## config.mk

```make
export PLATFORM = ihp-sg13g2
export DESIGN_NAME = iob_rst_seq
export DESIGN_NICKNAME = d
export VERILOG_FILES = /design/src/rtl/iob_rst_seq_pkg.sv /design/src/rtl/iob_rst_seq_sync.sv /design/src/rtl/iob_rst_seq.sv
export SDC_FILE = /design/constraint.sdc
export NUM_CORES = 1
export LEC_CHECK = 0
export BUFFER_PORTS_ARGS = -buffer_cell sg13g2_buf_4
export CAP_MARGIN = 20
export CORE_MARGIN = 25
export CORE_UTILIZATION = 57
export CTS_CLUSTER_DIAMETER = 50
export CTS_CLUSTER_SIZE = 7
export DETAILED_ROUTE_END_ITERATION = 8
export GPL_TIMING_DRIVEN = 0
export PLACE_DENSITY = 0.92
export SKIP_CTS_REPAIR_TIMING = 1
export SLEW_MARGIN = 20
export SYNTH_ARGS = -nofsm -noshare
export SYNTH_HDL_FRONTEND = slang
export SYNTH_SLANG_ARGS = --single-unit
```

## constraint.sdc

```tcl
create_clock -name clk_i -period 1.4 [get_ports clk_i]
set_input_delay 0.07 -clock clk_i [delete_from_list [all_inputs] [get_ports clk_i]]
set_output_delay 0.07 -clock clk_i [all_outputs]
set_load 0.005 [all_outputs]
```

## src/rtl/iob_rst_seq_pkg.sv

```systemverilog
// rtl/iob_rst_seq_pkg.sv - state encoding and width helpers for the reset sequencer
package iob_rst_seq_pkg;

    typedef enum logic [2:0] {
        ASSERT   = 3'd0,
        WAIT_ACK = 3'd1,
        GAP      = 3'd2,
        DONE     = 3'd3,
        ERR      = 3'd4
    } state_e;

    function automatic int ch_width(input int num_ch);
        return (num_ch > 1) ? $clog2(num_ch) : 1;
    endfunction

    function automatic int cnt_width(input int hold_cyc, input int timeout_cyc);
        int max_cyc;
        max_cyc = (hold_cyc > timeout_cyc) ? hold_cyc : timeout_cyc;
        return $clog2(max_cyc + 1);
    endfunction

endpackage

```

## src/rtl/iob_rst_seq_sync.sv

```systemverilog
// rtl/iob_rst_seq_sync.sv - async-assert / sync-deassert reset synchroniser
module iob_rst_seq_sync #(
    parameter int SYNC_STAGES = 2
) (
    input  logic clk_i,
    input  logic arstn_i,
    output logic rstn_o
);

    logic [SYNC_STAGES-1:0] sync_q;

    always_ff @(posedge clk_i or negedge arstn_i) begin
        if (!arstn_i) begin
            sync_q <= '0;
        end else begin
            sync_q <= {sync_q[SYNC_STAGES-2:0], 1'b1};
        end
    end

    assign rstn_o = sync_q[SYNC_STAGES-1];

endmodule

```

## src/rtl/iob_rst_seq.sv

```systemverilog
// rtl/iob_rst_seq.sv - ordered per-channel reset release followed by a global clock enable
// IOB_RST_SEQ_TIMEOUT_EN adds the ack timeout counter and the sticky ERR state.
module iob_rst_seq
    import iob_rst_seq_pkg::*;
#(
    parameter int NUM_CH      = 4,
    parameter int HOLD_CYC    = 16,
    parameter int SYNC_STAGES = 2,
    parameter int TIMEOUT_CYC = 1024
) (
    input  logic                        clk_i,
    input  logic                        arstn_i,
    input  logic                        cke_i,
    input  logic                        soft_rst_i,
    input  logic [NUM_CH-1:0]           ack_i,
    output logic [NUM_CH-1:0]           rst_o,
    output logic                        cke_o,
    output logic                        busy_o,
    output logic                        done_o,
    output logic                        err_o,
    output logic [ch_width(NUM_CH)-1:0] ch_o
);

    localparam int CH_W  = ch_width(NUM_CH);
    localparam int CNT_W = cnt_width(HOLD_CYC, TIMEOUT_CYC);

    localparam logic [CNT_W-1:0] HOLD_LD  = CNT_W'(HOLD_CYC - 1);
    localparam logic [CNT_W-1:0] HOLD_RST = CNT_W'(HOLD_CYC);
    localparam logic [CH_W-1:0]  LAST_CH  = CH_W'(NUM_CH - 1);
`ifdef IOB_RST_SEQ_TIMEOUT_EN
    localparam logic [CNT_W-1:0] TMO_LD   = CNT_W'(TIMEOUT_CYC);
`endif

    logic rst_n;

    iob_rst_seq_sync #(
        .SYNC_STAGES(SYNC_STAGES)
    ) u_sync (
        .clk_i  (clk_i),
        .arstn_i(arstn_i),
        .rstn_o (rst_n)
    );

    state_e            state_q, state_d;
    logic [CNT_W-1:0]  cnt_q, cnt_d;
    logic [CH_W-1:0]   ch_q, ch_d;
    logic [NUM_CH-1:0] rst_q, rst_d;
    logic              busy_q, busy_d;
    logic              done_q, done_d;
`ifdef IOB_RST_SEQ_TIMEOUT_EN
    logic              err_q, err_d;
`endif

    always_comb begin
        state_d = state_q;
        cnt_d   = cnt_q;
        ch_d    = ch_q;
        rst_d   = rst_q;
        case (state_q)
            ASSERT: begin
                rst_d = '1;
                if (cnt_q == '0) begin
                    state_d  = WAIT_ACK;
                    ch_d     = '0;
                    rst_d[0] = 1'b0;
`ifdef IOB_RST_SEQ_TIMEOUT_EN
                    cnt_d    = TMO_LD;
`endif
                end else begin
                    cnt_d = cnt_q - 1'b1;
                end
            end
            WAIT_ACK: begin
                if (ack_i[ch_q]) begin
                    if (ch_q == LAST_CH) begin
                        state_d = DONE;
                        rst_d   = '0;
                    end else begin
                        state_d = GAP;
                        ch_d    = ch_q + 1'b1;
                        cnt_d   = HOLD_LD;
                    end
`ifdef IOB_RST_SEQ_TIMEOUT_EN
                end else if (cnt_q == '0) begin
                    state_d = ERR;
                    rst_d   = '1;
                end else begin
                    cnt_d = cnt_q - 1'b1;
`endif
                end
            end
            GAP: begin
                if (cnt_q == '0) begin
                    state_d     = WAIT_ACK;
                    rst_d[ch_q] = 1'b0;
`ifdef IOB_RST_SEQ_TIMEOUT_EN
                    cnt_d       = TMO_LD;
`endif
                end else begin
                    cnt_d = cnt_q - 1'b1;
                end
            end
            DONE: begin
                rst_d = '0;
            end
`ifdef IOB_RST_SEQ_TIMEOUT_EN
            ERR: begin
                rst_d = '1;
            end
`endif
            default: begin
                state_d = ASSERT;
                cnt_d   = HOLD_LD;
                ch_d    = '0;
                rst_d   = '1;
            end
        endcase

        // Restart overrides whatever ack or timeout decided this cycle.
        if (soft_rst_i) begin
            state_d = ASSERT;
            cnt_d   = HOLD_LD;
            ch_d    = '0;
            rst_d   = '1;
        end

        busy_d = (state_d == ASSERT) || (state_d == WAIT_ACK) || (state_d == GAP);
        done_d = (state_d == DONE);
`ifdef IOB_RST_SEQ_TIMEOUT_EN
        err_d  = (state_d == ERR);
`endif
    end

    // Out of reset the counter starts one above the reload value so the
    // first edge after synchroniser release is spent as the load cycle.
    always_ff @(posedge clk_i or negedge rst_n) begin
        if (!rst_n) begin
            state_q <= ASSERT;
            cnt_q   <= HOLD_RST;
            ch_q    <= '0;
            rst_q   <= '1;
            busy_q  <= 1'b0;
            done_q  <= 1'b0;
`ifdef IOB_RST_SEQ_TIMEOUT_EN
            err_q   <= 1'b0;
`endif
        end else if (cke_i) begin
            state_q <= state_d;
            cnt_q   <= cnt_d;
            ch_q    <= ch_d;
            rst_q   <= rst_d;
            busy_q  <= busy_d;
            done_q  <= done_d;
`ifdef IOB_RST_SEQ_TIMEOUT_EN
            err_q   <= err_d;
`endif
        end
    end

    assign rst_o  = rst_q;
    assign cke_o  = done_q;
    assign done_o = done_q;
    assign busy_o = busy_q;
    assign ch_o   = ch_q;
`ifdef IOB_RST_SEQ_TIMEOUT_EN
    assign err_o  = err_q;
`else
    assign err_o  = 1'b0;
`endif

endmodule

```

## ihp-sg13g2_excerpts/config.mk

```make
# Some lines of ihp-sg13g2/config.mk
# The design's config.mk overrides what is set with ?=.
export DONT_USE_CELLS += \
sg13g2_lgcp_1 \
sg13g2_sighold \
sg13g2_slgcp_1 \
sg13g2_dfrbp_2
export IO_PLACER_V ?= Metal2
export IO_PLACER_H ?= Metal3
export CORE_MARGIN ?= 17.5
export PLACE_DENSITY ?= 0.65
export MIN_ROUTING_LAYER    ?= Metal2
export MAX_ROUTING_LAYER    ?= Metal5
```

## ihp-sg13g2_excerpts/tech.lef

```lef
# Some lines of ihp-sg13g2/lef/sg13g2_tech.lef
LAYER Metal1
  TYPE ROUTING ;
  DIRECTION HORIZONTAL ;
  PITCH 0.42 ;
  WIDTH 0.16 ;
END Metal1
LAYER Metal2
  TYPE ROUTING ;
  DIRECTION VERTICAL ;
  PITCH 0.48 ;
  WIDTH 0.20 ;
END Metal2
LAYER Metal3
  TYPE ROUTING ;
  DIRECTION HORIZONTAL ;
  PITCH 0.42 ;
  WIDTH 0.20 ;
END Metal3
LAYER Metal4
  TYPE ROUTING ;
  DIRECTION VERTICAL ;
  PITCH 0.48 ;
  WIDTH 0.20 ;
END Metal4
LAYER Metal5
  TYPE ROUTING ;
  DIRECTION HORIZONTAL ;
  PITCH 0.42 ;
  WIDTH 0.20 ;
END Metal5
# Some lines of ihp-sg13g2/lef/sg13g2_stdcell.lef
SITE CoreSite
  CLASS CORE ;
  SIZE 0.48 BY 3.78 ;
END CoreSite
```

## ihp-sg13g2_excerpts/setRC.tcl

```tcl
# Some lines of ihp-sg13g2/setRC.tcl
# kohm/um and pF/um, for estimates until the routed wires are extracted.
set_layer_rc -layer Metal2 -resistance 2.53519E-03 -capacitance 1.69121E-04
set_layer_rc -layer Metal3 -resistance 1.54329E-03 -capacitance 1.82832E-04
set_layer_rc -layer Metal4 -resistance 6.31424E-04 -capacitance 1.66454E-04
set_layer_rc -layer Metal5 -resistance 6.84051E-04 -capacitance 8.57431E-05
set_wire_rc -signal -resistance 2.07259E-03 -capacitance 1.73072E-04
set_wire_rc -clock -resistance 2.48603E-03 -capacitance 1.44812E-04
```

## ihp-sg13g2_excerpts/cells.lib

```liberty
/* Parts of the Liberty data used for synthesis and timing (excerpt, values as in the source).
   Cells: for some kinds of gate, the type with the most total area after synthesis of run 1. It
   also covers part of the worst setup path after layout of run 1. Some of that path's arcs have
   their delay table, with only the index points near the path's slews and loads. Further tables are
   examples, with their first few index points only. Everything else is left out. */
/* ihp-sg13g2/lib/sg13g2_stdcell_typ_1p20V_25C.lib */
library (sg13g2_stdcell_typ_1p20V_25C) {
  delay_model : table_lookup;
  capacitive_load_unit (1,pf);
  leakage_power_unit : "1pW";
  time_unit : "1ns";
  voltage_unit : "1V";
  nom_temperature : 25;
  nom_voltage : 1.2;
  operating_conditions (sg13g2_stdcell_typ_1p20V_25C) {
    process : 1;
    temperature : 25;
    voltage : 1.2;
  }
  lu_table_template (TIMING_DELAY_7x7ds1) {
    variable_1 : input_net_transition;
    variable_2 : total_output_net_capacitance;
  }
  power_lut_template (passive_POWER_7x1ds1) {
    variable_1 : input_transition_time;
  }
  cell (sg13g2_a21oi_1) {
    area : 9.072;
    cell_leakage_power : 114.477;
    pin (Y) {
      direction : "output";
      function : "!((A1*A2)+B1)";
      timing () {
        related_pin : "A2";
        timing_sense : negative_unate;
        timing_type : combinational;
        cell_rise (TIMING_DELAY_7x7ds1) {
          index_1 ("0.0186, 0.0966, 0.174");
          index_2 ("0.001, 0.0234");
          values ( \
            "0.0549455, 0.186451", \
            "0.0831245, 0.219637", \
            "0.100136, 0.247476" \
          );
        }
      }
    }
    pin (A1) {
      direction : "input";
      capacitance : 0.00301392;
      rise_capacitance : 0.00298592;
      fall_capacitance : 0.00304192;
    }
    pin (A2) {
      direction : "input";
      capacitance : 0.00304949;
      rise_capacitance : 0.00309582;
      fall_capacitance : 0.00300316;
    }
    pin (B1) {
      direction : "input";
      capacitance : 0.00287829;
      rise_capacitance : 0.0029488;
      fall_capacitance : 0.00280779;
    }
  }
  cell (sg13g2_buf_1) {
    area : 7.2576;
    pin (X) {
      direction : "output";
      function : "A";
      timing () {
        related_pin : "A";
        timing_sense : positive_unate;
        timing_type : combinational;
        cell_fall (TIMING_DELAY_7x7ds1) {
          index_1 ("0.0186, 0.0966, 0.174");
          index_2 ("0.001, 0.0234, 0.039");
          values ( \
            "0.0526983, 0.107891, 0.142774", \
            "0.0854813, 0.142136, 0.177085", \
            "0.105421, 0.163464, 0.198522" \
          );
        }
      }
    }
    pin (A) {
      direction : "input";
      capacitance : 0.00226339;
      rise_capacitance : 0.00229273;
      fall_capacitance : 0.00223405;
    }
  }
  cell (sg13g2_buf_2) {
    area : 9.072;
    pin (X) {
      direction : "output";
      function : "A";
      timing () {
        related_pin : "A";
        timing_sense : positive_unate;
        timing_type : combinational;
        cell_rise (TIMING_DELAY_7x7ds1) {
          index_1 ("0.0966, 0.174");
          index_2 ("0.001, 0.0468, 0.078");
          values ( \
            "0.0935084, 0.164723, 0.20844", \
            "0.117733, 0.190429, 0.234213" \
          );
        }
      }
    }
    pin (A) {
      direction : "input";
      capacitance : 0.00261926;
      rise_capacitance : 0.002663;
      fall_capacitance : 0.00257552;
    }
  }
  cell (sg13g2_dfrbpq_1) {
    area : 48.9888;
    cell_leakage_power : 510.516;
    pin (Q) {
      direction : "output";
      function : "IQ";
      timing () {
        related_pin : "CLK";
        timing_sense : non_unate;
        timing_type : rising_edge;
        cell_fall (TIMING_DELAY_7x7ds1) {
          index_1 ("0.0186, 0.0966");
          index_2 ("0.001, 0.0234, 0.039");
          values ( \
            "0.154285, 0.209118, 0.243731", \
            "0.191894, 0.246853, 0.281603" \
          );
        }
      }
    }
    pin (CLK) {
      direction : "input";
      capacitance : 0.00276968;
      rise_capacitance : 0.00296935;
      fall_capacitance : 0.00253673;
      internal_power () {
        rise_power (passive_POWER_7x1ds1) {
          index_1 ("0.0186, 0.0966, 0.174");
          values ( \
            "0.0110468, 0.0106605, 0.0106869" \
          );
        }
      }
    }
    pin (D) {
      direction : "input";
      capacitance : 0.00141962;
      rise_capacitance : 0.00140953;
      fall_capacitance : 0.00142972;
    }
    pin (RESET_B) {
      direction : "input";
      capacitance : 0.00508666;
      rise_capacitance : 0.00509659;
      fall_capacitance : 0.00507838;
    }
    ff (IQ,IQN) {
      clear : "RESET_B'";
      clocked_on : "CLK";
      next_state : "D";
    }
  }
  cell (sg13g2_inv_1) {
    area : 5.4432;
    cell_leakage_power : 63.0032;
    pin (Y) {
      direction : "output";
      function : "!(A)";
    }
    pin (A) {
      direction : "input";
      capacitance : 0.00286745;
      rise_capacitance : 0.0029192;
      fall_capacitance : 0.00281571;
    }
  }
  cell (sg13g2_nand4_1) {
    area : 10.8864;
    pin (Y) {
      direction : "output";
      function : "!(A*B*C*D)";
      timing () {
        related_pin : "D";
        timing_sense : negative_unate;
        timing_type : combinational;
        cell_fall (TIMING_DELAY_7x7ds1) {
          index_1 ("0.174, 0.3294");
          index_2 ("0.001, 0.0234");
          values ( \
            "0.1265, 0.313436", \
            "0.15249, 0.354015" \
          );
        }
      }
    }
    pin (A) {
      direction : "input";
      capacitance : 0.00287103;
      rise_capacitance : 0.00290247;
      fall_capacitance : 0.00283958;
    }
    pin (B) {
      direction : "input";
      capacitance : 0.00301034;
      rise_capacitance : 0.00310698;
      fall_capacitance : 0.00291369;
    }
    pin (C) {
      direction : "input";
      capacitance : 0.00302907;
      rise_capacitance : 0.00313842;
      fall_capacitance : 0.00291972;
    }
    pin (D) {
      direction : "input";
      capacitance : 0.00299934;
      rise_capacitance : 0.00312127;
      fall_capacitance : 0.00287742;
    }
  }
  cell (sg13g2_nor2_1) {
    area : 7.2576;
    cell_leakage_power : 82.9235;
    pin (Y) {
      direction : "output";
      function : "!(A+B)";
    }
    pin (A) {
      direction : "input";
      capacitance : 0.00304068;
      rise_capacitance : 0.00301218;
      fall_capacitance : 0.00306918;
    }
    pin (B) {
      direction : "input";
      capacitance : 0.00291906;
      rise_capacitance : 0.00299277;
      fall_capacitance : 0.00284534;
    }
  }
  cell (sg13g2_nor4_2) {
    area : 21.7728;
    pin (Y) {
      direction : "output";
      function : "!(A+B+C+D)";
      timing () {
        related_pin : "A";
        timing_sense : negative_unate;
        timing_type : combinational;
        cell_rise (TIMING_DELAY_7x7ds1) {
          index_1 ("0.0186, 0.0966");
          index_2 ("0.001, 0.0468");
          values ( \
            "0.111204, 0.386114", \
            "0.13666, 0.41212" \
          );
        }
      }
    }
    pin (A) {
      direction : "input";
      capacitance : 0.00575888;
      rise_capacitance : 0.00569235;
      fall_capacitance : 0.0058254;
    }
    pin (B) {
      direction : "input";
      capacitance : 0.00571716;
      rise_capacitance : 0.00569981;
      fall_capacitance : 0.0057345;
    }
    pin (C) {
      direction : "input";
      capacitance : 0.00567206;
      rise_capacitance : 0.00570015;
      fall_capacitance : 0.00564397;
    }
    pin (D) {
      direction : "input";
      capacitance : 0.00553397;
      rise_capacitance : 0.00571868;
      fall_capacitance : 0.00534926;
    }
  }
  cell (sg13g2_o21ai_1) {
    area : 9.072;
    cell_leakage_power : 126.64;
    pin (Y) {
      direction : "output";
      function : "!((A1+A2)*B1)";
    }
    pin (A1) {
      direction : "input";
      capacitance : 0.00337155;
      rise_capacitance : 0.00346418;
      fall_capacitance : 0.00327892;
    }
    pin (A2) {
      direction : "input";
      capacitance : 0.0033406;
      rise_capacitance : 0.00352754;
      fall_capacitance : 0.00315366;
    }
    pin (B1) {
      direction : "input";
      capacitance : 0.00320963;
      rise_capacitance : 0.00329962;
      fall_capacitance : 0.00311964;
    }
  }
}
```

Word-level counts from Yosys, hierarchy flattened --
Index checks and enable logic that the tools add are counted.
Word-level totals: register bits 24, input bits 8
Operators by class: bitwise gates (word level) 2, muxes and demuxes 25, add/sub/neg operators 2, order comparisons 2, equality and inequality tests 15, reduce and logical (&&, ||, !) cells 11
Operator list (number):
- $mux 11 | 4
- $pmux 11 s3 | 1
- $ne 3x3->1 const B | 6
- $mux 4 | 4
- $pmux 4 s4 | 1
- $eq 3x2->1 const B | 4
- $logic_not 11->1 | 1
- $sub 11x1->11 const B | 1
- $reduce_and 5->1 | 2
- $mux 3 | 3
- $pmux 3 s3 | 1
- $mux 2 | 4
- $eq 3x1->1 const B | 2
- $logic_not 3->1 | 2
- $pmux 2 s3 | 1
- $and 4x4->4 | 1
- $mux 1 | 4
- $not 4->4 | 1
- $reduce_and 4->1 | 1
- $reduce_or 2->1 | 2
- $lt 2x3->1 const B | 1
- $add 2x1->2 const B | 1
- $bmux 1 s2 | 1
- $demux 1 s2 | 1
- 6 further kinds | 7

Logic depth before layout (Yosys ltp) --
Gate-level depths: netlist of run 1.
word-level depth 9, gate-level depth with buffers 6, gate-level depth less buffers 5

By module --
A second synthesis of run 1 with hierarchy kept.
Unflattened totals: cell total of the unflattened synthesis 154, area total of the unflattened synthesis 2416.5 µm²
By module, submodules not included:
- iob_rst_seq | times used 1, area each 2311.2 µm², cells an instance 151
- iob_rst_seq_sync | times used 1, area each 105.2 µm², cells an instance 3

Worst setup path after synthesis of run 1 --
Ideal clock, no wire load.
kind reg2reg, start register cnt_q[0], end register rst_q[3], in the netlist rst_o[3], period minus slack after synthesis 1248 ps, library setup time 124 ps, slack 152 ps, cell stages (with the launch flop) 6, arrival 1124 ps, buffers on the path 0, path through dfrbpq_1 -> nor4_2 -> nand4_1 -> a221oi_1 -> nand2b_1 -> a21oi_1
On the way: word-level cells in the longest chain between the ends 3
Ends and longest elaborated chain:
- from (decl) | line iob_rst_seq.sv:45 | logic [CNT_W-1:0] cnt_q, cnt_d;
- from (signal assigned) | line iob_rst_seq.sv:149 | cnt_q <= cnt_d;
- $logic_not 11->1 | line iob_rst_seq.sv:93 | if (cnt_q == '0) begin
- $ne 3x3->1 (no line)
- $reduce_and 4->1 (no line)
- to (signal assigned) | line iob_rst_seq.sv:151 | rst_q <= rst_d;
- to (decl) | line iob_rst_seq.sv:47 | logic [NUM_CH-1:0] rst_q, rst_d;
No other way between the ends. A chain may end at the register's enable or synchronous reset.

Final worst setup path of run 1 --
start register cnt_q[7], end register rst_q[3], in the netlist rst_o[3]
The elaborated chain is that of the path after synthesis.

Use of the excerpt's cells after synthesis of run 1 --
Instances and area:
- dfrbpq_1 | number 23, area of all instances 1126.7 µm²
- o21ai_1 | number 22, area of all instances 199.6 µm²
- a21oi_1 | number 14, area of all instances 127.0 µm²
- nor2_1 | number 17, area of all instances 123.4 µm²
- inv_1 | number 15, area of all instances 81.6 µm²
- nor4_2 | number 2, area of all instances 43.5 µm²
- buf_2 | number 4, area of all instances 36.3 µm²
- buf_1 | number 3, area of all instances 21.8 µm²
- nand4_1 | number 1, area of all instances 10.9 µm²
- types not in the excerpt (17) | number 54, area of all instances 555.1 µm²
- all cells | number 155, area of all instances 2325.9 µm²

Slew, load and delay along the final worst setup path of run 1 --
With extracted wires. A load is pins plus wire; the timer also models wire resistance, so a delay can differ from the table's value at that load.
Launch: kind reg2reg, launch clock arrival 0.1961 ns
Arcs:
- dfrbpq_1 | pins CLK to Q, transitions rise to fall, input wire delay 0.0000 ns, input transition 0.0698 ns, load capacitance 0.0285 pF, arc delay 0.2450 ns, arrival at the output 0.4411 ns
- nor4_2 | pins A to Y, transitions fall to rise, input wire delay 0.0003 ns, input transition 0.0929 ns, load capacitance 0.0151 pF, arc delay 0.2203 ns, arrival at the output 0.6617 ns
- nand4_1 | pins D to Y, transitions rise to fall, input wire delay 0.0002 ns, input transition 0.1824 ns, load capacitance 0.0036 pF, arc delay 0.1500 ns, arrival at the output 0.8119 ns
- buf_1 | pins A to X, transitions fall to fall, input wire delay 0.0000 ns, input transition 0.1030 ns, load capacitance 0.0170 pF, arc delay 0.1277 ns, arrival at the output 0.9396 ns
- a221oi_1 | pins A2 to Y, transitions fall to rise, input wire delay 0.0002 ns, input transition 0.0622 ns, load capacitance 0.0042 pF, arc delay 0.1640 ns, arrival at the output 1.1038 ns
- buf_2 | pins A to X, transitions rise to rise, input wire delay 0.0000 ns, input transition 0.1217 ns, load capacitance 0.0234 pF, arc delay 0.1362 ns, arrival at the output 1.2401 ns
- nand2b_1 | pins B to Y, transitions rise to fall, input wire delay 0.0004 ns, input transition 0.0599 ns, load capacitance 0.0041 pF, arc delay 0.0641 ns, arrival at the output 1.3045 ns
- a21oi_1 | pins A2 to Y, transitions fall to rise, input wire delay 0.0000 ns, input transition 0.0412 ns, load capacitance 0.0047 pF, arc delay 0.0852 ns, arrival at the output 1.3898 ns
At the end point: arrival 1.3899 ns, required time 1.4643 ns, slack 0.0744 ns

==> reports/metrics.csv, run 1 <==
metric;value;unit
Arrival @ worst endpoint;1390;ps
Slew headroom;90.5;%
Reg power frac;64.5;%
CTS max path bufs;2;
die height;114;microns
Leakage;0.0835;uW
die width;114;microns
drt wl/cell;24.5;microns
# placed instances;179;
vias in the first global route;1235;
DRC;0;
Buffers on Ports;15;
CP Capture Type;flop;
Distinct cells, synth;26;
setup ws final;74.4;ps
Tcrit/Tclk final;94.7;%
Reg-to-Reg End;rst_o[3];
max-fanout violation count;0;
R2R cell count;7;
total track usage;5.33;%
Yosys warnings;1;
total net switching power;387;uW
final net count;199;
Clock transition at path regs;70;ps
initial antenna violation count;0;
Reg2Reg Setup Slack;70;ps
Worst-Skew Late Latency;200;ps
Max Cap Viol;0;
CTS Buf Count;5;
Slowest cell on crit path;dfrbpq_1;
largest net degree at the start of global routing;9;
DP Worst Slack;-121;ps
outcome;completed;
Worst path max stage delay;250;ps
CORE AREA;0.00383;sq mm
pwr/cell area;596;mW/mm^2
I/O Pins;18;
synthesized area per cell;15.0;sq um
Startpoint Class;flop;
worst r2r src;cnt_q[7];
synthesized area;0.00233;sq mm
GRT busiest layer;Metal2;
Detailed Route WL;4660;microns
Initial Util;60.7;%
Critical Path Start;cnt_q[7];
Global Route Metal2 Usage;15.0;%
Final min period;1330;ps
antenna cells;0;
Final Max Tran Viols;0;
skew final;7.76;ps
final hold vios;0;
WS Path Type;flop to flop;
CTS tree;built;
die footprint;0.0130;sq mm
switching share of power;23.9;%
highest ir drop seen on vdd;4.96;mV
DR vias;1245;
hpwl dp;3660;microns
CP Data Required Time;1460;ps
Worst Path Max Fanout;5;
total negative slack;0;ps
post-synthesis register bit count;23;
Metal4 Use GR;0.374;%
design area;0.00272;sq mm
tap cell count;0;
Logic pwr share;22.8;%
cells after synthesis;155;
Max Fclk;754;MHz
area delta synth->final;16.8;%
CTS Sinks;23;
Starting DRT DRC Count;150;
Tightest Pin Transition;237;ps
total gr overflow;0;
antenna viol nets, final;0;
# rows;16;
clk root buf;buf_2;
Post-Layout Cell Count;190;
worst hold path class;input port to async pin;
Global Route Metal3 Usage;6.93;%
Via density;6.55;
P_int;1230;uW
worst setup path endpoint;rst_o[3];
Fillers;192;
Mapped Nets;163;
H-tree depth;2;
global-route wire length before repair;7600;microns
Placer Congestion;0.475;
sequential area share after synthesis;48.4;%
Clk pwr share;12.7;%
Final setup viols;0;
DRT Pass-1 Iters;4;
hold_ws;44.3;ps
Placed Area;0.00261;sq mm
fraction of layout cells with a size suffix above 1;16.8;%
Critical Path, Cell by Cell;nor4_2 > nand4_1 > buf_1 > a221oi_1 > buf_2 > nand2b_1 > a21oi_1;
-- cell families (layout without fill, tap and decap cells) --
family	count (synthesis)	count (layout)	synth area share, %
AND/OR/NAND/NOR	57	57	22.4
AO/OA/AOI/OAI	49	49	21.1
flip-flops	23	23	48.4
buffers and inverters	23	58	6.63
other	2	2	0.624
multiplexers	1	1	0.780
-- placed cells by master (no fill, tap or decap) --
cell      instances
mux2_1            1
tielo             1
buf_2            12
nand3_1           5
and2_1            3
a22oi_1           4
o21ai_1          22
dfrbpq_1         23
inv_1            16
buf_1            14
a21oi_1          14
nand2_1           7
or4_1             1
nand2b_1          4
nor4_2            3
nand4_1           1
a21o_1            5
a221oi_1          4
nor4_1            4
tiehi             1
nor2b_1           4
or2_1             4
buf_4            16
nand2b_2          1
nor2_1           17
and4_1            1
nor3_1            2
-- per-stage QoR --
stage | utilization (%) | total power, uW
after global routing | 70.9 | 1710
after floorplan | - | 1270
after detailed placement | 68.1 | 1420
final | 70.9 | 1620
after global placement | 66.4 | 1380
after CTS | 69.4 | 1620
-- cell type report --
class | count | area [sq um] | share of cell area (%)
buffer | 8 | 72.6 | 2.67
inverter | 15 | 81.6 | 3.00
timing repair buffer | 29 | 325 | 11.9
tie | 2 | 14.5 | 0.534
sequential | 23 | 1130 | 41.5
clock buffer | 5 | 45.4 | 1.67
clock inverter | 1 | 5.44 | 0.200
multi-input combinational | 107 | 1050 | 38.5
-- sequential cells by signal (all words and copies together), names as in the netlist --
| name | count |
|---|---|
| ch_o | 2 |
| cke_o | 1 |
| u_sync.sync_q | 2 |
| state_q | 2 |
| cnt_q | 11 |
| busy_o | 1 |
| rst_o | 4 |
-- how the worst min path moves through the flow --
stage / end / slack (ps)
after global placement: u_sync.sync_q[1] / 190
after CTS: u_sync.sync_q[1] / 40
after global routing: u_sync.sync_q[1] / 20
after detailed placement: u_sync.sync_q[1] / 190
after floorplan: u_sync.sync_q[0] / 170
final: u_sync.sync_q[1] / 40
-- routing by layer --
layer   share of wire (%)  routed length [microns]
Metal2                 54                     2520
Metal3                 37                     1720
Metal4                9.1                      424
Metal5                  0                        0
-- power by group through the flow --
stage                     Clock, uW  Combinational [uW]  Sequential, uW
after floorplan                   0                 214            1050
after global placement            0                 318            1060
after detailed placement          0                 358            1060
after CTS                       213                 360            1040
after global routing            238                 415            1050
final                           206                 369            1050
-- synthesized netlist by cell type (all sizes together) --
master   n  area [sq um]
dfrbpq  23          1130
o21ai   22           200
nor2    17           123
inv     15          81.6
a21oi   14           127
buf      8          72.6
nand2    7          50.8
nor4     7          98.0
a21o     5          63.5
nand2b   5          45.4
nand3    5          45.4
a221oi   4          58.1
a22oi    4          43.4
nor2b    4          36.3
or2      4          36.3
and2     3          27.2
nor3     2          18.1
and4     1          14.5
mux2     1          18.1
nand4    1          10.9
or4      1          14.5
tiehi    1          7.26
tielo    1          7.26
-- critical path, delay by kind of cell, from the launching register on --
kind | cells | cell delay, ps
AND/OR/NAND/NOR | 3 | 430
buffers and inverters | 2 | 270
flip-flops | 1 | 250
AO/OA/AOI/OAI | 2 | 250
Power figures use the tool's default switching activity.
==> run 2: changes to the inputs <==
Settings changed: CORE_MARGIN 25 to 24.
==> run 2 against run 1 <==
  * Worst setup slack got worse by 64 ps
  * Critical path depth unchanged
  * Largest cell class unchanged
  * Sequential share of layout area decreased by 0.18 points
  * Highest routed layer unchanged
  * Clock skew increased by 3.4 ps
  * Final area increased by 0.60%
  * Die area decreased by 3.5%
  * Final cell count unchanged
  * Clock power increased by 4%
  * Largest power group unchanged
==> reports/metrics.csv, run 2 (synthesis gave the netlist of run 1 again) <==
metric;value;unit
Placer Congestion;0.493;
switching share of power;24.5;%
# rows;16;
Clk pwr share;13.1;%
max-fanout violation count;0;
Reg-to-Reg End;rst_o[3];
Buf/Inv on CP;2;
Tightest Pin Transition;248;ps
CP Capture Type;flop;
vias in the first global route;1228;
Post-Layout Cell Count;190;
Final min period;1390;ps
Max Fclk;720;MHz
drt wl/cell;24.9;microns
DRT Pass-1 Iters;4;
Startpoint Class;flop;
CTS Buf Count;5;
Worst-Skew Late Latency;210;ps
Worst Path Max Fanout;8;
Slowest cell on crit path;dfrbpq_2;
skew final;11.1;ps
Detailed Route WL;4720;microns
DRC;0;
final core area utilization;70.8;%
Buffers on Ports;15;
Initial Util;60.2;%
Critical Path Start;cnt_q[0];
antenna viol nets, final;0;
Arrival @ worst endpoint;1480;ps
Slew headroom;90.1;%
tap cell count;0;
CP Data Required Time;1490;ps
Starting DRT DRC Count;158;
global-route wire length before repair;7500;microns
Top reg by flops;cnt_q;
die height;112;microns
Reg power frac;63.9;%
Clock transition at path regs;70;ps
Leakage;0.0880;uW
final net count;199;
CTS Sinks;23;
highest ir drop seen on vdd;3.03;mV
Final setup viols;0;
max reg flops;11;
CTS max path bufs;2;
CTS tree;built;
largest net degree at the start of global routing;9;
# placed instances;180;
worst r2r src;cnt_q[0];
Critical Path, Cell by Cell;nor4_2 > nand4_1 > buf_2 > a221oi_1 > buf_2 > nand2b_1 > a21oi_1;
Worst path max stage delay;240;ps
clk root buf;buf_2;
R2R cell count;7;
antenna cells;0;
outcome;completed;
WS Path Type;flop to flop;
P_int;1240;uW
I/O Pins;18;
fraction of layout cells with a size suffix above 1;18.9;%
total track usage;5.37;%
hpwl dp;3490;microns
final hold vios;0;
Pwr Total;1640;uW
commonest non-fill, non-tap cells in the layout;o21ai_1 (22), dfrbpq_1 (22), nor2_1 (17), buf_4 (17), inv_1 (16);
DR vias;1230;
worst hold path class;input port to async pin;
die width;112;microns
Crit path top cell by count;buf_2;
total net switching power;402;uW
Tcrit/Tclk final;99.2;%
CP delay by family, top;simple AND/OR/NAND/NOR gates;
Fillers;180;
Final Max Tran Viols;0;
die footprint;0.0125;sq mm
pwr/cell area;601;mW/mm^2
Via density;6.47;
CORE AREA;0.00386;sq mm
H-tree depth;2;
DP Worst Slack;-138;ps
cell depth of the worst setup path;7;
area delta synth->final;17.6;%
worst setup path endpoint;rst_o[3];
setup ws final;10.8;ps
Reg2Reg Setup Slack;10;ps
initial antenna violation count;0;
total gr overflow;0;
Max Cap Viol;0;
Logic pwr share;23.0;%
run 2: power groups by stage:
stage	logic, uW	clock network (uW)	registers (uW)
floorplan	214	0	1050
global placement	317	0	1060
detailed placement	357	0	1060
CTS	358	215	1050
global route	424	237	1060
finish	378	214	1050
run 2: stage by stage:
| stage | hold slack (ps) | setup TNS [ps] | area [sq um] |
|---|---|---|---|
| 2_1_floorplan | 167 | 0 | 2330 |
| 3_3_place_gp | 189 | -208 | 2540 |
| 3_5_place_dp | 191 | -480 | 2620 |
| 4_1_cts | 32.6 | -658 | 2670 |
| 5_1_grt | 7.29 | -191 | 2730 |
| 6_report | 37.2 | 0 | 2730 |
run 2: how the worst min path moves through the flow:
stage / to / slack, ps / cells past startpoint
CTS: u_sync.sync_q[0] / 30 / 1
global route: u_sync.sync_q[1] / 7 / 1
finish: u_sync.sync_q[0] / 40 / 1
global placement: u_sync.sync_q[1] / 190 / 0
detailed placement: u_sync.sync_q[1] / 190 / 0
floorplan: u_sync.sync_q[0] / 170 / 0
run 2: metal layers:
metal	track usage, %	wire [microns]
Metal4	0.307	228
Metal5	0	0
Metal2	14.4	2630
Metal3	7.63	1860
run 2: layout make-up:
cell class                      count  area (sq um)  area share [%]
Clock buffer                        5          45.4            1.66
Tie cell                            2          14.5           0.531
Multi-Input combinational cell    107          1050            38.6
Clock inverter                      1          5.44           0.199
Timing Repair Buffer               29           332            12.1
Inverter                           15          81.6            2.99
Buffer                              8          72.6            2.65
Sequential cell                    23          1130            41.3
